--- src/rtl/streaming_regs_pkg.sv ---
// Shared types and constants for the streaming AXI-lite burst register bank.
package streaming_regs_pkg;

  localparam int unsigned DATA_W = 32;
  localparam int unsigned ADDR_W = 32;
  localparam int unsigned LEN_W  = 8;

  // Word-address bases of the four register windows.
  localparam int unsigned RD_CTRL_BASE = 0;
  localparam int unsigned WR_CTRL_BASE = 32;
  localparam int unsigned RW_BASE      = 64;
  localparam int unsigned RO_BASE      = 128;

  localparam logic [1:0] RESP_OKAY   = 2'b00;
  localparam logic [1:0] RESP_SLVERR = 2'b10;

  typedef enum logic [1:0] {
    BURST_FIXED = 2'b00,
    BURST_INCR  = 2'b01,
    BURST_WRAP  = 2'b10
  } burst_e;

  typedef enum logic [1:0] {
    WR_IDLE = 2'b00,
    WR_DATA = 2'b01,
    WR_RESP = 2'b10
  } wr_st_e;

  typedef enum logic {
    RD_IDLE = 1'b0,
    RD_DATA = 1'b1
  } rd_st_e;

  // Registered read-beat payload presented on the R channel.
  typedef struct packed {
    logic [DATA_W-1:0] data;
    logic [1:0]        resp;
    logic              last;
  } rd_beat_t;

endpackage

--- src/rtl/streaming_axi_regbank_if.sv ---
// AXI-lite-style burst bus between interconnect (master) and register bank (slave).
interface streaming_axi_regbank_if #(
  parameter int unsigned ID_WIDTH = 4
);
  logic [ID_WIDTH-1:0] WR_ADDR_ID;
  logic [31:0]         WR_ADDR;
  logic [7:0]          WR_ADDR_LEN;
  logic [1:0]          WR_ADDR_BURST;
  logic                WR_ADDR_VALID;
  logic                WR_ADDR_READY;
  logic [31:0]         WR_DATA;
  logic [3:0]          WR_DATA_STRB;
  logic                WR_DATA_LAST;
  logic                WR_DATA_VALID;
  logic                WR_DATA_READY;
  logic [ID_WIDTH-1:0] WR_BACK_ID;
  logic [1:0]          WR_BACK_RESP;
  logic                WR_BACK_VALID;
  logic                WR_BACK_READY;
  logic [ID_WIDTH-1:0] RD_ADDR_ID;
  logic [31:0]         RD_ADDR;
  logic [7:0]          RD_ADDR_LEN;
  logic [1:0]          RD_ADDR_BURST;
  logic                RD_ADDR_VALID;
  logic                RD_ADDR_READY;
  logic [ID_WIDTH-1:0] RD_BACK_ID;
  logic [31:0]         RD_DATA;
  logic [1:0]          RD_DATA_RESP;
  logic                RD_DATA_LAST;
  logic                RD_DATA_VALID;
  logic                RD_DATA_READY;

  modport master (
    output WR_ADDR_ID, WR_ADDR, WR_ADDR_LEN, WR_ADDR_BURST, WR_ADDR_VALID,
    input  WR_ADDR_READY,
    output WR_DATA, WR_DATA_STRB, WR_DATA_LAST, WR_DATA_VALID,
    input  WR_DATA_READY,
    input  WR_BACK_ID, WR_BACK_RESP, WR_BACK_VALID,
    output WR_BACK_READY,
    output RD_ADDR_ID, RD_ADDR, RD_ADDR_LEN, RD_ADDR_BURST, RD_ADDR_VALID,
    input  RD_ADDR_READY,
    input  RD_BACK_ID, RD_DATA, RD_DATA_RESP, RD_DATA_LAST, RD_DATA_VALID,
    output RD_DATA_READY
  );

  modport slave (
    input  WR_ADDR_ID, WR_ADDR, WR_ADDR_LEN, WR_ADDR_BURST, WR_ADDR_VALID,
    output WR_ADDR_READY,
    input  WR_DATA, WR_DATA_STRB, WR_DATA_LAST, WR_DATA_VALID,
    output WR_DATA_READY,
    output WR_BACK_ID, WR_BACK_RESP, WR_BACK_VALID,
    input  WR_BACK_READY,
    input  RD_ADDR_ID, RD_ADDR, RD_ADDR_LEN, RD_ADDR_BURST, RD_ADDR_VALID,
    output RD_ADDR_READY,
    output RD_BACK_ID, RD_DATA, RD_DATA_RESP, RD_DATA_LAST, RD_DATA_VALID,
    input  RD_DATA_READY
  );
endinterface

--- src/rtl/streaming_axi_burst_addr.sv ---
// Burst address tracker: latches the start address, advances for INCR, flags burst types 1x.
module streaming_axi_burst_addr
  import streaming_regs_pkg::*;
(
  input  logic              clk,
  input  logic              rstn,
  input  logic              load_i,
  input  logic [ADDR_W-1:0] addr_i,
  input  logic [1:0]        burst_i,
  input  logic              advance_i,
  output logic [ADDR_W-1:0] addr_o,
  output logic              illegal_o,
  output logic [ADDR_W-1:0] addr_nxt_c,
  output logic              illegal_nxt_c
);

  logic [ADDR_W-1:0] addr_q, addr_d;
  logic [1:0]        burst_q, burst_d;

  // Next address: new burst start on load, +1 (32-bit wrap) per beat for INCR.
  always_comb begin
    addr_d  = addr_q;
    burst_d = burst_q;
    if (load_i) begin
      addr_d  = addr_i;
      burst_d = burst_i;
    end else if (advance_i && (burst_q == BURST_INCR)) begin
      addr_d = addr_q + ADDR_W'(1);
    end
  end

  // Address/burst register.
  always_ff @(posedge clk) begin
    if (!rstn) begin
      addr_q  <= '0;
      burst_q <= '0;
    end else begin
      addr_q  <= addr_d;
      burst_q <= burst_d;
    end
  end

  assign addr_o        = addr_q;
  assign illegal_o     = burst_q[1];
  assign addr_nxt_c    = addr_d;
  assign illegal_nxt_c = burst_d[1];

endmodule

--- src/rtl/streaming_axi_regbank.sv ---
// Parametrised AXI-lite-style burst register slave for the streaming subsystem.
// Optional feature: define STREAMING_REGBANK_WR_PULSE_EN to add the wr_pulse output.
module streaming_axi_regbank
  import streaming_regs_pkg::*;
#(
  parameter int unsigned           ID_WIDTH = 4,
  parameter int unsigned           CH_NUM   = 16,
  parameter int unsigned           NUM_RW   = 8,
  parameter int unsigned           NUM_RO   = 4,
  parameter logic [NUM_RW*32-1:0]  RW_RST   = '0
) (
  input  logic                                      clk,
  input  logic                                      rstn,
  streaming_axi_regbank_if.slave                    slave,
  output logic [CH_NUM-1:0]                         rd_capture_rstn,
  output logic [CH_NUM-1:0]                         wr_capture_rstn,
  output logic [NUM_RW*32-1:0]                      rw_regs,
  input  logic [((NUM_RO > 0) ? NUM_RO : 1)*32-1:0] ro_regs
`ifdef STREAMING_REGBANK_WR_PULSE_EN
  ,
  output logic [NUM_RW-1:0]                         wr_pulse
`endif
);

  wr_st_e wr_st_q, wr_st_d;
  rd_st_e rd_st_q, rd_st_d;
  logic aw_hs, w_hs, b_hs, ar_hs, r_hs;

  logic [CH_NUM-1:0]   rd_cap_q, rd_cap_d, wr_cap_q, wr_cap_d;
  logic [NUM_RW*32-1:0] rw_q, rw_d;
  logic [ID_WIDTH-1:0] wr_id_q, wr_id_d, rd_id_q, rd_id_d;
  logic                wr_err_q, wr_err_d, wr_hit, wr_beat_err, wr_en;
  logic [1:0]          wr_resp_q, wr_resp_d;
  logic [LEN_W-1:0]    rd_cnt_q, rd_cnt_d, rd_len_q, rd_len_d;
  rd_beat_t            rd_beat_q, rd_beat_d;
  logic                rd_load, rd_hit, rd_last;
  logic [DATA_W-1:0]   rd_word;

  logic [ADDR_W-1:0] wr_addr, wr_addr_nxt, rd_addr, rd_addr_nxt;
  logic              wr_ill, wr_ill_nxt, rd_ill, rd_ill_nxt;
  logic              unused_ok;

  assign aw_hs = slave.WR_ADDR_VALID && rstn && (wr_st_q == WR_IDLE);
  assign w_hs  = slave.WR_DATA_VALID && (wr_st_q == WR_DATA);
  assign b_hs  = slave.WR_BACK_READY && (wr_st_q == WR_RESP);
  assign ar_hs = slave.RD_ADDR_VALID && rstn && (rd_st_q == RD_IDLE);
  assign r_hs  = slave.RD_DATA_READY && (rd_st_q == RD_DATA);
  assign rd_load = ar_hs || (r_hs && !rd_beat_q.last);

  streaming_axi_burst_addr u_wr_addr (
    .clk(clk), .rstn(rstn), .load_i(aw_hs), .addr_i(slave.WR_ADDR),
    .burst_i(slave.WR_ADDR_BURST), .advance_i(w_hs), .addr_o(wr_addr),
    .illegal_o(wr_ill), .addr_nxt_c(wr_addr_nxt), .illegal_nxt_c(wr_ill_nxt)
  );

  streaming_axi_burst_addr u_rd_addr (
    .clk(clk), .rstn(rstn), .load_i(ar_hs), .addr_i(slave.RD_ADDR),
    .burst_i(slave.RD_ADDR_BURST), .advance_i(r_hs && !rd_beat_q.last), .addr_o(rd_addr),
    .illegal_o(rd_ill), .addr_nxt_c(rd_addr_nxt), .illegal_nxt_c(rd_ill_nxt)
  );

  // Write FSM next state: LAST ends the burst, WLEN is not consulted.
  always_comb begin
    wr_st_d = wr_st_q;
    case (wr_st_q)
      WR_IDLE: if (aw_hs) wr_st_d = WR_DATA;
      WR_DATA: if (w_hs && slave.WR_DATA_LAST) wr_st_d = WR_RESP;
      WR_RESP: if (b_hs) wr_st_d = WR_IDLE;
      default: wr_st_d = WR_IDLE;
    endcase
  end

  // Read FSM next state: leaves DATA on the handshake of the LAST beat.
  always_comb begin
    rd_st_d = rd_st_q;
    case (rd_st_q)
      RD_IDLE: if (ar_hs) rd_st_d = RD_DATA;
      RD_DATA: if (r_hs && rd_beat_q.last) rd_st_d = RD_IDLE;
      default: rd_st_d = RD_IDLE;
    endcase
  end

  // Write-beat decode: byte-enabled RW update, ctrl bits on STRB[0], sticky error tracking.
  always_comb begin
    rd_cap_d = rd_cap_q;
    wr_cap_d = wr_cap_q;
    rw_d     = rw_q;
    wr_hit   = 1'b0;
    wr_en    = w_hs && !wr_ill;
    for (int k = 0; k < int'(CH_NUM); k++) begin
      if (wr_addr == ADDR_W'(RD_CTRL_BASE) + ADDR_W'(k)) begin
        wr_hit = 1'b1;
        if (wr_en && slave.WR_DATA_STRB[0]) rd_cap_d[k] = slave.WR_DATA[0];
      end
      if (wr_addr == ADDR_W'(WR_CTRL_BASE) + ADDR_W'(k)) begin
        wr_hit = 1'b1;
        if (wr_en && slave.WR_DATA_STRB[0]) wr_cap_d[k] = slave.WR_DATA[0];
      end
    end
    for (int k = 0; k < int'(NUM_RW); k++) begin
      if (wr_addr == ADDR_W'(RW_BASE) + ADDR_W'(k)) begin
        wr_hit = 1'b1;
        for (int b = 0; b < 4; b++) begin
          if (wr_en && slave.WR_DATA_STRB[b]) rw_d[32*k+8*b +: 8] = slave.WR_DATA[8*b +: 8];
        end
      end
    end
    wr_beat_err = wr_ill || !wr_hit;
    wr_err_d    = (wr_st_q == WR_IDLE) ? 1'b0 : (wr_err_q || (w_hs && wr_beat_err));
    wr_resp_d   = wr_resp_q;
    if (w_hs && slave.WR_DATA_LAST) wr_resp_d = (wr_err_q || wr_beat_err) ? RESP_SLVERR : RESP_OKAY;
    wr_id_d     = aw_hs ? slave.WR_ADDR_ID : wr_id_q;
  end

  // Read-beat lookup at the address of the beat being loaded; sees pre-write register values.
  always_comb begin
    rd_word = 32'hFFFF_FFFF;
    rd_hit  = 1'b0;
    for (int k = 0; k < int'(CH_NUM); k++) begin
      if (rd_addr_nxt == ADDR_W'(RD_CTRL_BASE) + ADDR_W'(k)) begin
        rd_hit = 1'b1; rd_word = {31'b0, rd_cap_q[k]};
      end
      if (rd_addr_nxt == ADDR_W'(WR_CTRL_BASE) + ADDR_W'(k)) begin
        rd_hit = 1'b1; rd_word = {31'b0, wr_cap_q[k]};
      end
    end
    for (int k = 0; k < int'(NUM_RW); k++) begin
      if (rd_addr_nxt == ADDR_W'(RW_BASE) + ADDR_W'(k)) begin
        rd_hit = 1'b1; rd_word = rw_q[32*k +: 32];
      end
    end
    for (int k = 0; k < int'(NUM_RO); k++) begin
      if (rd_addr_nxt == ADDR_W'(RO_BASE) + ADDR_W'(k)) begin
        rd_hit = 1'b1; rd_word = ro_regs[32*k +: 32];
      end
    end
    rd_last  = ar_hs ? (slave.RD_ADDR_LEN == '0) : (LEN_W'(rd_cnt_q + LEN_W'(1)) == rd_len_q);
    rd_cnt_d = ar_hs ? '0 : (rd_load ? LEN_W'(rd_cnt_q + LEN_W'(1)) : rd_cnt_q);
    rd_len_d = ar_hs ? slave.RD_ADDR_LEN : rd_len_q;
    rd_id_d  = ar_hs ? slave.RD_ADDR_ID : rd_id_q;
    rd_beat_d = rd_beat_q;
    if (rd_load) begin
      rd_beat_d.data = (rd_ill_nxt || !rd_hit) ? 32'hFFFF_FFFF : rd_word;
      rd_beat_d.resp = (rd_ill_nxt || !rd_hit) ? RESP_SLVERR : RESP_OKAY;
      rd_beat_d.last = rd_last;
    end
  end

  // State and datapath registers; reset aborts any burst without a response.
  always_ff @(posedge clk) begin
    if (!rstn) begin
      wr_st_q   <= WR_IDLE;
      rd_st_q   <= RD_IDLE;
      rd_cap_q  <= '0;
      wr_cap_q  <= '0;
      rw_q      <= RW_RST;
      wr_id_q   <= '0;
      wr_err_q  <= 1'b0;
      wr_resp_q <= RESP_OKAY;
      rd_id_q   <= '0;
      rd_cnt_q  <= '0;
      rd_len_q  <= '0;
      rd_beat_q <= '0;
    end else begin
      wr_st_q   <= wr_st_d;
      rd_st_q   <= rd_st_d;
      rd_cap_q  <= rd_cap_d;
      wr_cap_q  <= wr_cap_d;
      rw_q      <= rw_d;
      wr_id_q   <= wr_id_d;
      wr_err_q  <= wr_err_d;
      wr_resp_q <= wr_resp_d;
      rd_id_q   <= rd_id_d;
      rd_cnt_q  <= rd_cnt_d;
      rd_len_q  <= rd_len_d;
      rd_beat_q <= rd_beat_d;
    end
  end

`ifdef STREAMING_REGBANK_WR_PULSE_EN
  logic [NUM_RW-1:0] pulse_q, pulse_d;

  // One-cycle strobe per RW register written by a beat with any byte enabled.
  always_comb begin
    pulse_d = '0;
    for (int k = 0; k < int'(NUM_RW); k++) begin
      if (wr_en && (|slave.WR_DATA_STRB) && (wr_addr == ADDR_W'(RW_BASE) + ADDR_W'(k))) pulse_d[k] = 1'b1;
    end
  end

  // Pulse register.
  always_ff @(posedge clk) begin
    if (!rstn) pulse_q <= '0;
    else       pulse_q <= pulse_d;
  end

  assign wr_pulse = pulse_q;
`endif

  assign slave.WR_ADDR_READY = rstn && (wr_st_q == WR_IDLE);
  assign slave.WR_DATA_READY = (wr_st_q == WR_DATA);
  assign slave.WR_BACK_VALID = (wr_st_q == WR_RESP);
  assign slave.WR_BACK_ID    = wr_id_q;
  assign slave.WR_BACK_RESP  = wr_resp_q;
  assign slave.RD_ADDR_READY = rstn && (rd_st_q == RD_IDLE);
  assign slave.RD_DATA_VALID = (rd_st_q == RD_DATA);
  assign slave.RD_BACK_ID    = rd_id_q;
  assign slave.RD_DATA       = rd_beat_q.data;
  assign slave.RD_DATA_RESP  = rd_beat_q.resp;
  assign slave.RD_DATA_LAST  = rd_beat_q.last;

  assign rd_capture_rstn = rd_cap_q;
  assign wr_capture_rstn = wr_cap_q;
  assign rw_regs         = rw_q;

  assign unused_ok = ^{wr_addr_nxt, wr_ill_nxt, rd_addr, rd_ill, slave.WR_ADDR_LEN};

endmodule
--- src/flat_wrapper.sv ---
// flat-port wrapper written by rule: the top's interface ports become plain ports
module streaming_axi_regbank_flat import streaming_regs_pkg::*;
#(
  parameter int unsigned           ID_WIDTH = 4,
  parameter int unsigned           CH_NUM   = 16,
  parameter int unsigned           NUM_RW   = 8,
  parameter int unsigned           NUM_RO   = 4,
  parameter logic [NUM_RW*32-1:0]  RW_RST   = '0
)
  (clk, rstn, rd_capture_rstn, wr_capture_rstn, rw_regs, ro_regs, slave_WR_ADDR_ID, slave_WR_ADDR, slave_WR_ADDR_LEN, slave_WR_ADDR_BURST, slave_WR_ADDR_VALID, slave_WR_ADDR_READY, slave_WR_DATA, slave_WR_DATA_STRB, slave_WR_DATA_LAST, slave_WR_DATA_VALID, slave_WR_DATA_READY, slave_WR_BACK_ID, slave_WR_BACK_RESP, slave_WR_BACK_VALID, slave_WR_BACK_READY, slave_RD_ADDR_ID, slave_RD_ADDR, slave_RD_ADDR_LEN, slave_RD_ADDR_BURST, slave_RD_ADDR_VALID, slave_RD_ADDR_READY, slave_RD_BACK_ID, slave_RD_DATA, slave_RD_DATA_RESP, slave_RD_DATA_LAST, slave_RD_DATA_VALID, slave_RD_DATA_READY);
  streaming_axi_regbank_if #(.ID_WIDTH(ID_WIDTH)) slave_i ();
  input  logic clk;
  input  logic rstn;
  output logic [CH_NUM-1:0] rd_capture_rstn;
  output logic [CH_NUM-1:0] wr_capture_rstn;
  output logic [NUM_RW*32-1:0] rw_regs;
  input  logic [((NUM_RO > 0) ? NUM_RO : 1)*32-1:0] ro_regs;
  input wire logic [$bits(slave_i.WR_ADDR_ID)-1:0] slave_WR_ADDR_ID;
  input wire logic [$bits(slave_i.WR_ADDR)-1:0] slave_WR_ADDR;
  input wire logic [$bits(slave_i.WR_ADDR_LEN)-1:0] slave_WR_ADDR_LEN;
  input wire logic [$bits(slave_i.WR_ADDR_BURST)-1:0] slave_WR_ADDR_BURST;
  input wire logic [$bits(slave_i.WR_ADDR_VALID)-1:0] slave_WR_ADDR_VALID;
  output wire logic [$bits(slave_i.WR_ADDR_READY)-1:0] slave_WR_ADDR_READY;
  input wire logic [$bits(slave_i.WR_DATA)-1:0] slave_WR_DATA;
  input wire logic [$bits(slave_i.WR_DATA_STRB)-1:0] slave_WR_DATA_STRB;
  input wire logic [$bits(slave_i.WR_DATA_LAST)-1:0] slave_WR_DATA_LAST;
  input wire logic [$bits(slave_i.WR_DATA_VALID)-1:0] slave_WR_DATA_VALID;
  output wire logic [$bits(slave_i.WR_DATA_READY)-1:0] slave_WR_DATA_READY;
  output wire logic [$bits(slave_i.WR_BACK_ID)-1:0] slave_WR_BACK_ID;
  output wire logic [$bits(slave_i.WR_BACK_RESP)-1:0] slave_WR_BACK_RESP;
  output wire logic [$bits(slave_i.WR_BACK_VALID)-1:0] slave_WR_BACK_VALID;
  input wire logic [$bits(slave_i.WR_BACK_READY)-1:0] slave_WR_BACK_READY;
  input wire logic [$bits(slave_i.RD_ADDR_ID)-1:0] slave_RD_ADDR_ID;
  input wire logic [$bits(slave_i.RD_ADDR)-1:0] slave_RD_ADDR;
  input wire logic [$bits(slave_i.RD_ADDR_LEN)-1:0] slave_RD_ADDR_LEN;
  input wire logic [$bits(slave_i.RD_ADDR_BURST)-1:0] slave_RD_ADDR_BURST;
  input wire logic [$bits(slave_i.RD_ADDR_VALID)-1:0] slave_RD_ADDR_VALID;
  output wire logic [$bits(slave_i.RD_ADDR_READY)-1:0] slave_RD_ADDR_READY;
  output wire logic [$bits(slave_i.RD_BACK_ID)-1:0] slave_RD_BACK_ID;
  output wire logic [$bits(slave_i.RD_DATA)-1:0] slave_RD_DATA;
  output wire logic [$bits(slave_i.RD_DATA_RESP)-1:0] slave_RD_DATA_RESP;
  output wire logic [$bits(slave_i.RD_DATA_LAST)-1:0] slave_RD_DATA_LAST;
  output wire logic [$bits(slave_i.RD_DATA_VALID)-1:0] slave_RD_DATA_VALID;
  input wire logic [$bits(slave_i.RD_DATA_READY)-1:0] slave_RD_DATA_READY;
  assign slave_i.WR_ADDR_ID = slave_WR_ADDR_ID;
  assign slave_i.WR_ADDR = slave_WR_ADDR;
  assign slave_i.WR_ADDR_LEN = slave_WR_ADDR_LEN;
  assign slave_i.WR_ADDR_BURST = slave_WR_ADDR_BURST;
  assign slave_i.WR_ADDR_VALID = slave_WR_ADDR_VALID;
  assign slave_WR_ADDR_READY = slave_i.WR_ADDR_READY;
  assign slave_i.WR_DATA = slave_WR_DATA;
  assign slave_i.WR_DATA_STRB = slave_WR_DATA_STRB;
  assign slave_i.WR_DATA_LAST = slave_WR_DATA_LAST;
  assign slave_i.WR_DATA_VALID = slave_WR_DATA_VALID;
  assign slave_WR_DATA_READY = slave_i.WR_DATA_READY;
  assign slave_WR_BACK_ID = slave_i.WR_BACK_ID;
  assign slave_WR_BACK_RESP = slave_i.WR_BACK_RESP;
  assign slave_WR_BACK_VALID = slave_i.WR_BACK_VALID;
  assign slave_i.WR_BACK_READY = slave_WR_BACK_READY;
  assign slave_i.RD_ADDR_ID = slave_RD_ADDR_ID;
  assign slave_i.RD_ADDR = slave_RD_ADDR;
  assign slave_i.RD_ADDR_LEN = slave_RD_ADDR_LEN;
  assign slave_i.RD_ADDR_BURST = slave_RD_ADDR_BURST;
  assign slave_i.RD_ADDR_VALID = slave_RD_ADDR_VALID;
  assign slave_RD_ADDR_READY = slave_i.RD_ADDR_READY;
  assign slave_RD_BACK_ID = slave_i.RD_BACK_ID;
  assign slave_RD_DATA = slave_i.RD_DATA;
  assign slave_RD_DATA_RESP = slave_i.RD_DATA_RESP;
  assign slave_RD_DATA_LAST = slave_i.RD_DATA_LAST;
  assign slave_RD_DATA_VALID = slave_i.RD_DATA_VALID;
  assign slave_i.RD_DATA_READY = slave_RD_DATA_READY;
  streaming_axi_regbank #(.ID_WIDTH(ID_WIDTH), .CH_NUM(CH_NUM), .NUM_RW(NUM_RW), .NUM_RO(NUM_RO), .RW_RST(RW_RST)) u_core (.clk(clk), .rstn(rstn), .slave(slave_i), .rd_capture_rstn(rd_capture_rstn), .wr_capture_rstn(wr_capture_rstn), .rw_regs(rw_regs), .ro_regs(ro_regs));
endmodule
--- config.mk ---
export PLATFORM = ihp-sg13g2
export DESIGN_NAME = streaming_axi_regbank_flat
export DESIGN_NICKNAME = d
export VERILOG_FILES = /design/src/rtl/streaming_regs_pkg.sv /design/src/rtl/streaming_axi_regbank_if.sv /design/src/rtl/streaming_axi_burst_addr.sv /design/src/rtl/streaming_axi_regbank.sv /design/src/flat_wrapper.sv
export SDC_FILE = /design/constraint.sdc
export NUM_CORES = 1
export LEC_CHECK = 0
export ABC_CLOCK_PERIOD_IN_PS = 4100
export BUFFER_PORTS_ARGS = -buffer_cell sg13g2_buf_2
export CAP_MARGIN = 20
export CORE_MARGIN = 22
export CORE_UTILIZATION = 31
export DETAILED_ROUTE_END_ITERATION = 8
export PLACE_DENSITY_LB_ADDON = 0.2
export SETUP_SLACK_MARGIN = 0.2
export SYNTH_ARGS = -nofsm -noshare
export SYNTH_HDL_FRONTEND = slang
export SYNTH_SLANG_ARGS = --single-unit
--- constraint.sdc ---
create_clock -name clk -period 4.1 [get_ports clk]
set_clock_uncertainty 0.2 [all_clocks]
set_input_delay 0.205 -clock clk [delete_from_list [all_inputs] [get_ports clk]]
set_output_delay 0.205 -clock clk [all_outputs]
set_load 0.01 [all_outputs]
# Word-level counts from Yosys, hierarchy flattened
# Index checks and enable logic that the tools add are counted.
# op_classes
n_addsub	3
n_eq_ne	90
n_mux	144
n_bitwise	2
n_reduce_logical	101
# ops
operator	n
$mux W32	49
$eq A32 B6 Y1 const B	32
$eq A32 B4 Y1 const B	16
$eq A32 B7 Y1 const B	16
$eq A32 B3 Y1 const B	8
$eq A32 B2 Y1 const B	4
$eq A32 B8 Y1 const B	4
$reduce_and A2 Y1	64
$mux W1	87
$add A32 B1 Y32 const B	2
$eq A32 B1 Y1 const B	2
$logic_not A32 Y1	2
$logic_and A1 B1 Y1	20
$mux W2	6
$add A8 B1 Y8 const B	1
$eq A8 B8 Y1	1
$logic_not A8 Y1	1
$eq A2 B1 Y1 const B	3
$ne A2 B1 Y1 const B	3
$pmux W2 S3	1
$logic_or A1 B1 Y1	5
$logic_not A1 Y1	4
$reduce_or A2 Y1	2
$reduce_and A3 Y1	1
other kinds (5)	6
# word_totals
register_bits	421
out_inout_bits	338
elab_cells	420

# Depth between registers and ports, before layout
# Gate-level depths: netlist of run 1.
# depth
ltp_word	53
mapped_depth	20
mapped_depth_nobuf	11

# By module
# From an unflattened synthesis of run 1, not the netlist that was laid out.
# unflattened
cells_unflattened	3182
hier_area_um2	45674.5
# by_module_without_submodules
mod	instances	cells_per_inst	area_per_inst_um2
streaming_axi_regbank	1	2585	37248.4
streaming_axi_burst_addr (u_core.u_rd_addr)	1	302	4236.6
streaming_axi_burst_addr (u_core.u_wr_addr)	1	295	4189.4

# Worst setup path before layout of run 1
# OpenSTA, ideal clock, no wires.
# synth_path
kind	reg2reg
startpoint	register u_core.rd_st_q, in the netlist u_core.slave.RD_DATA_VALID
endpoint	register u_core.rd_beat_q (netlist bit u_core.slave.RD_DATA[15])
setup_ps	119
t_arrival_ps	2262
required_ps	3781
path_slack_ps	1520
stages_incl_launch_ff	19
cell_sequence	dfrbpq_1 > buf_8 > nand3b_1 > buf_4 > or4_1 > buf_8 > nor4_1 > mux2_1 > a221oi_1 > and3_1 > buf_8 > and4_1 > buf_2 > and2_1 > buf_4 > buf_4 > a221oi_1 > o21ai_1 > nor2b_1
# synth_via
elab_chain_len	53
word_cells_on_any_way	144
classes_between	eq/ne (43); mux (92); bitwise (1); reduce/logical (8)
# synth_lines
item	line_no	text
start, declared	streaming_axi_regbank.sv:26	rd_st_e rd_st_q, rd_st_d;
start signal, assigned	streaming_axi_regbank.sv:166	rd_st_q <= rd_st_d;
$logic_and A1 B1 Y1	streaming_axi_regbank.sv:47	assign r_hs = slave.RD_DATA_READY && (rd_st_q == RD_DATA);
$logic_and A1 B1 Y1	streaming_axi_regbank.sv:48, streaming_axi_regbank.sv:58	
$logic_and A1 B1 Y1	streaming_axi_burst_addr.sv:27	end else if (advance_i && (burst_q == BURST_INCR)) begin
$mux W32	streaming_axi_burst_addr.sv:27	
$mux W32	streaming_axi_burst_addr.sv:24	if (load_i) begin
$logic_not A32 Y1	streaming_axi_regbank.sv:120	if (rd_addr_nxt == ADDR_W'(RD_CTRL_BASE) + ADDR_W'(k)) begin
$mux W1	streaming_axi_regbank.sv:120	
$mux W1	streaming_axi_regbank.sv:123	if (rd_addr_nxt == ADDR_W'(WR_CTRL_BASE) + ADDR_W'(k)) begin
[27 not listed]	--	
$mux W1	streaming_axi_regbank.sv:123	
$mux W1	streaming_axi_regbank.sv:120	
$mux W1	streaming_axi_regbank.sv:123	
$mux W1 (8 in a row)	streaming_axi_regbank.sv:128	if (rd_addr_nxt == ADDR_W'(RW_BASE) + ADDR_W'(k)) begin
$mux W1 (4 in a row)	streaming_axi_regbank.sv:133	if (rd_addr_nxt == ADDR_W'(RO_BASE) + ADDR_W'(k)) begin
$logic_not A1 Y1	streaming_axi_regbank.sv:143	rd_beat_d.data = (rd_ill_nxt || !rd_hit) ? 32'hFFFF_FFFF : rd_word;
$logic_or A1 B1 Y1	streaming_axi_regbank.sv:143	
$mux W32	streaming_axi_regbank.sv:143	
end signal, assigned	streaming_axi_regbank.sv:176	rd_beat_q <= rd_beat_d;
end, declared	streaming_axi_regbank.sv:35	rd_beat_t rd_beat_q, rd_beat_d;
# Several ways; a longest one is shown, not always the timed one.
# A chain may end at the register's enable or synchronous reset.

# Worst setup path in the final report of run 1
# layout_path
startpoint	input port slave_RD_DATA_READY
endpoint	register u_core.rd_beat_q (netlist bit u_core.slave.RD_DATA[27])
# layout_via
elab_chain_len	53
word_cells_on_any_way	141
classes_between	eq/ne (43); mux (91); reduce/logical (7)
# layout_lines
item	line_no	text
start, declared	flat_wrapper.sv:44	input wire logic [$bits(slave_i.RD_DATA_READY)-1:0] slave_RD_DATA_READY;
$logic_and A1 B1 Y1 (*)	streaming_axi_regbank.sv:47	
$logic_and A1 B1 Y1 (*)	streaming_axi_regbank.sv:48, streaming_axi_regbank.sv:58	
$logic_and A1 B1 Y1	streaming_axi_burst_addr.sv:27	
$mux W32	streaming_axi_burst_addr.sv:27	
$mux W32	streaming_axi_burst_addr.sv:24	
$logic_not A32 Y1	streaming_axi_regbank.sv:120	
$mux W1	streaming_axi_regbank.sv:120	
$mux W1	streaming_axi_regbank.sv:123	
[27 not listed]	--	
$mux W1	streaming_axi_regbank.sv:123	
$mux W1	streaming_axi_regbank.sv:120	
$mux W1	streaming_axi_regbank.sv:123	
$mux W1 (8 in a row)	streaming_axi_regbank.sv:128	
$mux W1 (4 in a row)	streaming_axi_regbank.sv:133	
$logic_not A1 Y1	streaming_axi_regbank.sv:143	
$logic_or A1 B1 Y1	streaming_axi_regbank.sv:143	
$mux W32	streaming_axi_regbank.sv:143	
# Mark *: on every way between the ends. The rest lies on a longest branch, timed or not.

==> impl_results.md, run 1 <==
- R2R setup slack: 420 ps
- Overall Global Routing Usage: 11.02%
- Post-synthesis sequential area ratio: 43.60%
- Clock buffer count from CTS: 62
- Maximum vdd drop: 3.587 mV
- Starting DRT DRC Count: 1431
- Synth Area per Inst: 15.06 um^2
- Routed length per instance: 38.21 um
- Layout Nets: 4582
- Largest net degree at the start of global routing: 9
- CP Class: in -> reg
- Detailed-placement wirelength estimate: 134600 um
- Worst Path Max Fanout: 8
- Max-slew violations: 0
- IO Port Bufs: 591
- Area grow syn2layout: 29.09%
- Leak: 5876 nW
- CTS Buffer Depth: 3
- Final hold violation count: 0
- DRC Markers: 0
- Vias in the first global route: 25799
- GR Util Metal3: 19.64%
- Relative slew slack: 67.71%
- Number of max-cap violations: 0
- Cell taking the most area after synthesis: dfrbpq_1
- Power consumption: 10.32 mW
- Post-route antenna net violation count: 0
- Yosys warns: 1
- DIE AREA: 0.1881 mm^2
- Final core utilization: 40.49%
- Die Y: 433.7 um
- Hold Path Class: reg -> reg
- Post-synth top area share: 43.60%
- CTS H-tree depth: 3
- Data required, critical path: 4080 ps
- RD Place Congestion: 0.6025
- Top post-synthesis cells by area: dfrbpq_1 (44%), mux2_1 (7.5%), nand2_1 (5.4%)
- FP Rows: 102
- DR pass1 iterations: 5
- Finished Layout Cells: 4320
- Gr busiest metal: Metal2
- Core area: 0.1501 mm^2
- Outcome: finished, final reports clean
- Post-Syn Area: 0.04708 mm^2
- Tap Cells: 0
- Final period utilization: 92.03%
- Grt Metal2 use: 24.34%
- Via Count: 25334
- Initial Util: 31.37%
- Worst setup SP type: input port
- Vias per inst: 5.864
- Min Tclk post-route: 3773 ps
- Pins over their fanout limit: 0
- Cells after DPL: 4027
- Worst-skew pair later-pin latency: 300 ps
- Cell variety after synth: 39
- Actual slew at the worst max-slew pin: 809.6 ps
- GR Metal4 Demand/Resource: 0.4950%
- CTS root buf: buf_16
- RSZ-0062 raised after global routing: false
- WL final: 165100 um
- CTS tree: done
- Final setup fails: 0
- Clock transition at the registers of the reported paths: 30 ps
- Initial antenna violation count: 0
- Synth Flop Type: dfrbpq_1
- Global route total overflow: 0
- Final TNS setup: 0 ps
- Num ports: 602
- Flop and latch count out of synthesis: 419
- First-pass GRT wire length: 226700 um
- Critical path arrival: 3760 ps
- Share of cells above drive strength 1: 16.69%
- Area post-placement: 0.05411 mm^2
- Sinks on Clock Net: 419
- Commonest cells in the netlist: dfrbpq_1 (419), nand2_1 (351), o21ai_1 (272), buf_1 (263), and2_1 (228)
- Most frequent cell after synthesis: dfrbpq_1
- Antenna cells: 0
- Critical Path Sink Type: flop
- Fmax: 265.0 MHz
- Total power density per cell area: 169.9 mW/mm^2
- Mapped Cells: 3127
- Fin area: 0.06078 mm^2
- Die Wd: 433.7 um
[critical path: stages]
cell and delay [ps]:
dlygate4sd3_1 360, buf_2 90, nand3b_1 200, or4_1 290, buf_1 150, buf_1 140, o21ai_1 110, nand3_1 210
or3_2 320, or4_1 310, nor4_2 150, buf_4 200, buf_1 240, buf_1 180, nand2_1 70, o21ai_1 100
nand4_1 290, nor2b_1 140
[through the flow]
step           setup WS, ps  hold WS [ps]
2_1_floorplan          1520         67.30
3_3_place_gp          423.4         75.41
3_5_place_dp          336.8         80.10
4_1_cts               236.5       0.03791
5_1_grt               198.3         8.210
6_report              326.6         85.13
[cells in the final DEF (no fill, tap or decap), drive strengths merged, types with 167 or more instances in the layout]
cell type	n
nand2	356
dfrbpq	419
mux2	195
tiehi	419
buf	954
a21oi	188
nand3	180
nor2	167
and2	228
o21ai	272
dlygate4sd3	213
[cell type report]
class                           count  area, um^2
Clock buffer                       66        2994
Fill cell                        9602       89320
Inverter                          132       718.5
Multi-Input combinational cell   2181       22390
Sequential cell                   419       20530
Tie cell                          421        3055
Timing Repair Buffer             1101       11100
[cells by family (layout without fill, tap and decap cells)]
logic type	Yosys count	in the layout	synth area share [%]
AOI/OAI and AO/OA	663	663	14.12
buffers and inverters	525	1299	8.931
other	2	421	0.03083
DFF	419	419	43.60
xor gates and xnor gates	64	64	1.973
and+or+nand+nor	1258	1258	23.75
muxes	196	196	7.597
[registers in the layout (all words and copies together), names as in the netlist]
| name | flops |
|---|---|
| u_core.rd_capture_rstn | 16 |
| u_core.rd_cnt_q | 8 |
| u_core.rd_len_q | 8 |
| u_core.rw_regs | 256 |
| u_core.slave.RD_BACK_ID | 4 |
| u_core.slave.RD_DATA | 32 |
| u_core.slave.RD_DATA_LAST | 1 |
| u_core.slave.RD_DATA_RESP | 1 |
| u_core.slave.RD_DATA_VALID | 1 |
| u_core.slave.WR_BACK_ID | 4 |
| u_core.slave.WR_BACK_RESP | 1 |
| u_core.u_rd_addr.addr_o | 32 |
| u_core.u_rd_addr.burst_q | 2 |
| u_core.u_wr_addr.addr_o | 32 |
| u_core.u_wr_addr.burst_q | 2 |
| u_core.wr_capture_rstn | 16 |
| u_core.wr_err_q | 1 |
| u_core.wr_st_q | 2 |
[worst paths after layout]
kind / cells after the start / endpoint / startpoint
max: 18 / u_core.slave.RD_DATA[27] / slave_RD_DATA_READY
min: 2 / u_core.slave.WR_BACK_ID[3] / u_core.slave.WR_BACK_ID[3]
max reg2reg: 16 / u_core.slave.RD_DATA[27] / u_core.slave.RD_DATA_VALID
min reg2reg: 2 / u_core.slave.WR_BACK_ID[3] / u_core.slave.WR_BACK_ID[3]
[where the power goes]
group	switching, mW	total (mW)	internal [mW]
Clock	1.33	3.67	2.34
Sequential	0.0537	5.70	5.65
Combinational	0.563	0.947	0.384
Total	1.95	10.3	8.37
[per-layer routing]
metal,share of wire [%],wire (um)
Metal3,49,80900
Metal4,3.3,5521
Metal2,48,78530
Metal5,0.073,121
[repair_timing]
item | 4_1_cts | 5_1_grt
gates resized for setup | 0 | 10
hold buffers | 213 | 0
endpoints found under the setup margin | 0 | 27
hold endpoints to repair | 308 | 0
setup buffers | 0 | 14
Note: power is estimated with default switching activity, not from simulation.
==> run 2, diff against run 1 <==
- ABC_CLOCK_PERIOD_IN_PS: 4100 -> 3400
- clock period: 4.1 -> 3.4 ns (I/O delays scaled with it)
==> run 2 against run 1 <==
Net effect:
- via count grew 3.0%
- critical path type is now reg -> reg
- setup slack got worse by 57 ps
- routed wire length grew 1.5%
==> impl_results.md, run 2 (synthesis results as in run 1) <==
- Metal4 wire len: 5059 um (-8.4%)
- Tap Cells: 0 (unchanged)
- Area of the multi-input gates: 0.02244 mm^2 (+0.24%)
- Initial antenna violation count: 0 (unchanged)
- Num ports: 602 (unchanged)
- DIE AREA: 0.1881 mm^2 (unchanged)
- Hold Path End: u_core.slave.RD_DATA[28]
- Most common cell after layout, fill and taps aside: buf_2
- Global route total overflow: 0 (unchanged)
- Vias per inst: 5.858 (-0.11%)
- Area grow syn2layout: 32.28%
- Overall Global Routing Usage: 11.16% (+0.15 points)
- Final period utilization: 92.07%
- Maximum vdd drop: 11.72 mV (+230%)
- WL final: 167500 um (+1.5%)
- Critical path arrival: 3130 ps (-630 ps)
- Power consumption: 12.54 mW (+22%)
- Filler cell count: 9484 (-1.2%)
- IO Port Bufs: 591 (unchanged)
- Routed wl Metal3: 83040 um (+2.7%)
- Data required, critical path: 3400 ps (-680 ps)
- Routed length per instance: 37.59 um (-1.6%)
- Share of cells above drive strength 1: 18.13% (+1.4 points)
- Pins over their fanout limit: 0 (unchanged)
- Leak: 5822 nW (-0.93%)
- RSZ-0062 raised after global routing: true
- CTS tree: done
- Die Wd: 433.7 um (unchanged)
- Largest register FFs: 256 (unchanged)
- Outcome: finished, final reports clean
- Actual slew at the worst max-slew pin: 603.7 ps (-205.9 ps)
- Clock transition at the registers of the reported paths: 30 ps (about the same)
- Hold Worst Slack: 39.21 ps (-45.92 ps)
- Min Tclk post-route: 3130 ps
- Final setup fails: 0 (unchanged)
- Fmax: 319.5 MHz
- Final hold violation count: 0 (unchanged)
- Final TNS setup: 0 ps (unchanged)
- Detailed-placement wirelength estimate: 135700 um (+0.84%)
- Number of max-cap violations: 0 (unchanged)
- Critical hold path startpoint: ro_regs[28]
- R2R setup slack: 270 ps (-150 ps)
- CTS Buffer Depth: 3 (unchanged)
- Post-layout worst setup margin: 269.8 ps (-56.89 ps)
- Total power density per cell area: 201.4 mW/mm^2 (+19%)
- Vias in the first global route: 26413 (+2.4%)
- Clock buffer count from CTS: 62 (unchanged)
- Initial Util: 31.37% (unchanged)
- Largest net degree at the start of global routing: 9 (unchanged)
- Layout Nets: 4718 (+3.0%)
- Wl on Metal2: 79120 um (+0.75%)
- Max-slew violations: 0 (unchanged)
- Worst-case reg-to-reg path depth: 17 (+1)
- Worst Path Max Fanout: 7 (-1)
- Starting DRT DRC Count: 1525 (+6.6%)
- Seq. cell area: 0.02054 mm^2 (about the same)
- CTS root buf: buf_16
- Antenna cells: 0 (unchanged)
- CTS H-tree depth: 3 (unchanged)
- DR pass1 iterations: 5 (unchanged)
- Die Y: 433.7 um (unchanged)
- DRC Markers: 0 (unchanged)
- Relative slew slack: 75.92% (+8.2 points)
- Final core utilization: 41.49% (+1.0 points)
- Hold Path Cell Cnt: 4 (+2)
- Commonest cells after routing, fill and taps aside: buf_2 (648), tiehi (419), dfrbpq_1 (414), nand2_1 (349), buf_1 (339)
- Core area: 0.1501 mm^2 (unchanged)
- CP Class: reg -> reg
- Sinks on Clock Net: 419 (unchanged)
- Post-route antenna net violation count: 0 (unchanged)
- Worst-skew pair later-pin latency: 310 ps (about the same)
- RD Place Congestion: 0.6027 (about the same)
- Worst setup SP type: flop
- Via Count: 26104 (+3.0%)
- Critical Path Sink Type: flop
- First-pass GRT wire length: 230600 um (+1.7%)
- Hold Path Class: in -> reg
- R2r endpoint: u_core.slave.RD_DATA[22]
- Pre-CTS setup slack: -126.5 ps (-463.3 ps)
- Worst r2r src: u_core.u_rd_addr.addr_o[6]
- FP Rows: 102 (unchanged)
-- run 2: routing by layer --
layer | global-route usage (%) | share of wire (%) | up-vias
Metal1 | - | - | 13240
Metal2 | 24.62 | 47 | 12177
Metal3 | 20.13 | 50 | 669
Metal4 | 0.2630 | 3.0 | 18
Metal5 | 0 | 0.16 | -
-- run 2: worst max-delay path by stage --
| stage | to | slack [ps] | cells past startpoint | startpoint |
|---|---|---|---|---|
| global route | u_core.slave.RD_DATA[22] | 130 | 18 | u_core.slave.RD_DATA_VALID |
| detailed placement | u_core.slave.RD_DATA[22] | -130 | 15 | u_core.slave.RD_DATA_VALID |
| CTS | u_core.slave.RD_DATA[22] | 170 | 17 | u_core.slave.RD_DATA_VALID |
| global placement | u_core.slave.RD_DATA[22] | -100 | 15 | u_core.slave.RD_DATA_VALID |
| floorplan | u_core.slave.RD_DATA[15] | 820 | 18 | u_core.slave.RD_DATA_VALID |
| finish | u_core.slave.RD_DATA[22] | 270 | 17 | u_core.u_rd_addr.addr_o[6] |
-- run 2: timing repair --
action,CTS,global route
setup buffers,27,66
endpoints found under the hold margin,363,1
pin swaps,24,51
resized for setup,12,57
hold buffers,213,1
setup endpoints to repair,29,32
-- run 2: metrics by stage --
stage | instance area [um^2] | std cells
floorplan | 50120 | 3546
global placement | 54750 | 4083
detailed placement | 54750 | 4083
CTS | 61510 | 4389
global route | 62270 | 4456
finish | 62270 | 4456
-- run 2: final cells by class --
| type | instances | area share (%) |
|---|---|---|
| multi-input cells | 2181 | 36.04 |
| flip-flops and latches | 419 | 32.98 |
| repair buffers | 1237 | 20.12 |
| tie cells | 421 | 4.906 |
| clock buffers | 66 | 4.807 |
| inverters | 132 | 1.154 |
-- run 2: report_power, final --
part	switching [mW]	internal (mW)
registers	0.0665	6.81
clock network	1.62	2.82
logic	0.708	0.509
total	2.40	10.1
-- run 2: worst max-delay path, stage by stage (launching register included) --
cell	delay (ps)
dfrbpq_1	250
and4_2	250
nand3_1	120
buf_1	100
buf_1	90
nor3_1	110
a221oi_1	160
buf_1	120
nor3_2	160
nand4_1	230
buf_4	160
buf_1	90
o21ai_1	110
a22oi_1	110
o21ai_1	240
buf_2	150
nand4_1	220
nor2b_1	130
==> run 3, diff against run 2 <==
- ABC_CLOCK_PERIOD_IN_PS: 3400 -> 3900
- clock period: 3.4 -> 3.9 ns (I/O delays scaled with it)
==> run 3 against run 2 <==
Net effect:
- flip-flop and latch count stayed put
- highest routed layer unchanged
- clock-buffer cell count stayed put
- non-clock buffer count is 110 lower
==> impl_results.md, run 3 (synthesis results as in run 1) <==
- Overall Global Routing Usage: 11.12% (-0.047 points)
- Starting DRT DRC Count: 1403 (-8.0%)
- Filler cell count: 9589 (+1.1%)
- Clock buffer count from CTS: 62 (unchanged)
- GR Util Metal3: 19.80% (-0.33 points)
- Most frequent cell on the critical path: buf_1
- DIE AREA: 0.1881 mm^2 (unchanged)
- Initial antenna violation count: 0 (unchanged)
- Relative slew slack: 74.70% (-1.2 points)
- CTS root buf: buf_16
- Largest register FFs: 256 (unchanged)
- Worst r2r src: u_core.u_rd_addr.addr_o[6]
- Share of cells above drive strength 1: 16.82% (-1.3 points)
- Antenna cells: 0 (unchanged)
- Detailed-placement wirelength estimate: 135700 um (about the same)
- Vias in the first global route: 25847 (-2.1%)
- CTS H-tree depth: 3 (unchanged)
- Outcome: finished, final reports clean
- Final period utilization: 92.68%
- Core area: 0.1501 mm^2 (unchanged)
- Global route total overflow: 0 (unchanged)
- Critical hold path startpoint: slave_RD_ADDR[7]
- RD Place Congestion: 0.6006 (-0.35%)
- Maximum vdd drop: 4.915 mV (-58%)
- Tap Cells: 0 (unchanged)
- Gr busiest metal: Metal2
- Leak: 5863 nW (+0.71%)
- Fmax: 276.7 MHz
- IO Port Bufs: 591 (unchanged)
- CTS Buffer Depth: 3 (unchanged)
- Number of max-cap violations: 0 (unchanged)
- Post-route antenna net violation count: 0 (unchanged)
- RSZ-0062 raised after global routing: true
- Worst-case reg-to-reg path depth: 13 (-4)
- Final TNS setup: 0 ps (unchanged)
- Die Wd: 433.7 um (unchanged)
- Initial Util: 31.37% (unchanged)
- Clock transition at the registers of the reported paths: 20 ps (about the same)
- Sinks on Clock Net: 419 (unchanged)
- Layout Nets: 4608 (-2.3%)
- Die Y: 433.7 um (unchanged)
- Hold Path Cell Cnt: 4 (unchanged)
- First-pass GRT wire length: 228700 um (-0.79%)
- Area grow syn2layout: 29.62%
- WL final: 166400 um (-0.65%)
- Largest net degree at the start of global routing: 9 (unchanged)
- DR pass1 iterations: 4 (-1)
- CP max stage cell: dlygate4sd3_1
- Min Tclk post-route: 3614 ps
- Hold Path End: u_core.u_rd_addr.addr_o[7]
- Data required, critical path: 3880 ps (+480 ps)
- Actual slew at the worst max-slew pin: 634.4 ps (+30.67 ps)
- Finished Layout Cells: 4346 (-2.5%)
- Pins over their fanout limit: 0 (unchanged)
- Critical Path Sink Type: flop
- CP Class: in -> reg
- Worst Path Max Fanout: 8 (+1)
- Routed length per instance: 38.29 um (+1.9%)
- Final setup fails: 0 (unchanged)
- GR Metal4 Demand/Resource: 0.1856% (-0.077 points)
- CP cell instances: dlygate4sd3_1 > buf_2 > nand3b_1 > buf_1 > nor4_2 > buf_1 > nand3_1 > mux2_1 > a21oi_1 > buf_1 > nor4_1 > buf_4 > and4_2 > buf_2 > a22oi_1 > dlygate4sd3_1 > nand4_1 > nor2b_1
- Total power density per cell area: 177.9 mW/mm^2 (-12%)
- Cells after DPL: 4047 (-0.88%)
- FP Rows: 102 (unchanged)
- R2R setup slack: 340 ps (+70 ps)
- Max-slew violations: 0 (unchanged)
- Vias per inst: 5.875 (+0.29%)
- Area of the multi-input gates: 0.02239 mm^2 (-0.23%)
- Via Count: 25534 (-2.2%)
- Hold Worst Slack: 62.66 ps (+23.46 ps)
- Critical path arrival: 3600 ps (+470 ps)
- CTS tree: done
- DRC Markers: 0 (unchanged)
- Worst stage delay on the critical path: 440 ps (+190 ps)
- Hold Path Class: in -> reg
- Worst setup SP type: input port
- Final hold violation count: 0 (unchanged)
- Grt Metal2 use: 24.90% (+0.28 points)
- Commonest cells after routing, fill and taps aside: buf_2 (621), dfrbpq_1 (419), tiehi (419), nand2_1 (351), buf_1 (283)
- Num ports: 602 (unchanged)
- Seq. cell area: 0.02053 mm^2 (about the same)
- Worst-skew pair later-pin latency: 300 ps (about the same)
- Power consumption: 10.86 mW (-13%)
- R2r endpoint: u_core.slave.RD_DATA[11]
- Most common cell after layout, fill and taps aside: buf_2
run 3: cell types whose count changed in the layout (fill, tap and decap cells not counted), sizes merged:
| cell | delta |
|---|---|
| buf | -115 |
| dlygate4sd2 | -1 |
| dlygate4sd3 | +6 |
run 3: metal layers:
layer / share of wire (%) / routed length [um]
Metal3: 49 / 81660
Metal2: 48 / 79320
Metal4: 3.2 / 5248
Metal5: 0.097 / 162
run 3: final cells by class:
class,instances,share of cell area (%)
Inverter,132,1.177
Clock buffer,66,4.906
Timing Repair Buffer,1127,18.58
Multi-Input combinational cell,2181,36.69
Sequential cell,419,33.64
Tie cell,421,5.007
run 3: worst max-delay path by stage:
| stage | cells past startpoint | end | start | slack (ps) |
|---|---|---|---|---|
| final | 18 | u_core.slave.RD_DATA[11] | slave_RD_DATA_READY | 290 |
| after global routing | 16 | u_core.slave.RD_DATA[11] | u_core.slave.RD_DATA_VALID | 170 |
| after CTS | 14 | u_core.slave.RD_DATA[23] | u_core.u_rd_addr.addr_o[6] | 220 |
| after detailed placement | 12 | u_core.slave.RD_DATA[28] | u_core.u_rd_addr.addr_o[6] | 340 |
| after global placement | 14 | u_core.slave.RD_DATA[28] | slave_RD_DATA_READY | 340 |
| after floorplan | 18 | u_core.slave.RD_DATA[15] | u_core.slave.RD_DATA_VALID | 1320 |
run 3: stage by stage:
| step | util, % | cell area, um^2 | setup slack (ps) |
|---|---|---|---|
| 2_1_floorplan | - | 50120 | 1320 |
| 4_1_cts | 40.50 | 60790 | 215.7 |
| 3_3_place_gp | 36.14 | 54240 | 342.6 |
| 6_report | 40.66 | 61020 | 285.5 |
| 5_1_grt | 40.66 | 61020 | 169.5 |
| 3_5_place_dp | 36.14 | 54240 | 341.4 |
run 3: where the power goes:
part,total (mW),switching [mW],internal [mW]
logic,1.01,0.600,0.411
clock network,3.85,1.39,2.46
registers,5.99,0.0559,5.94
run 3: repair_timing:
| item | 4_1_cts | 5_1_grt |
|---|---|---|
| hold endpoints to repair | 354 | 1 |
| endpoints found under the setup margin | 0 | 29 |
| gates resized for setup | 0 | 16 |
| setup buffers | 0 | 14 |
| hold buffers | 218 | 1 |
run 3: critical path, delay by kind of cell:
family / cells / cell delay, ps
compound gates: 2 / 250
buf+inv: 8 / 1800
mux: 1 / 180
simple gates: 7 / 1170
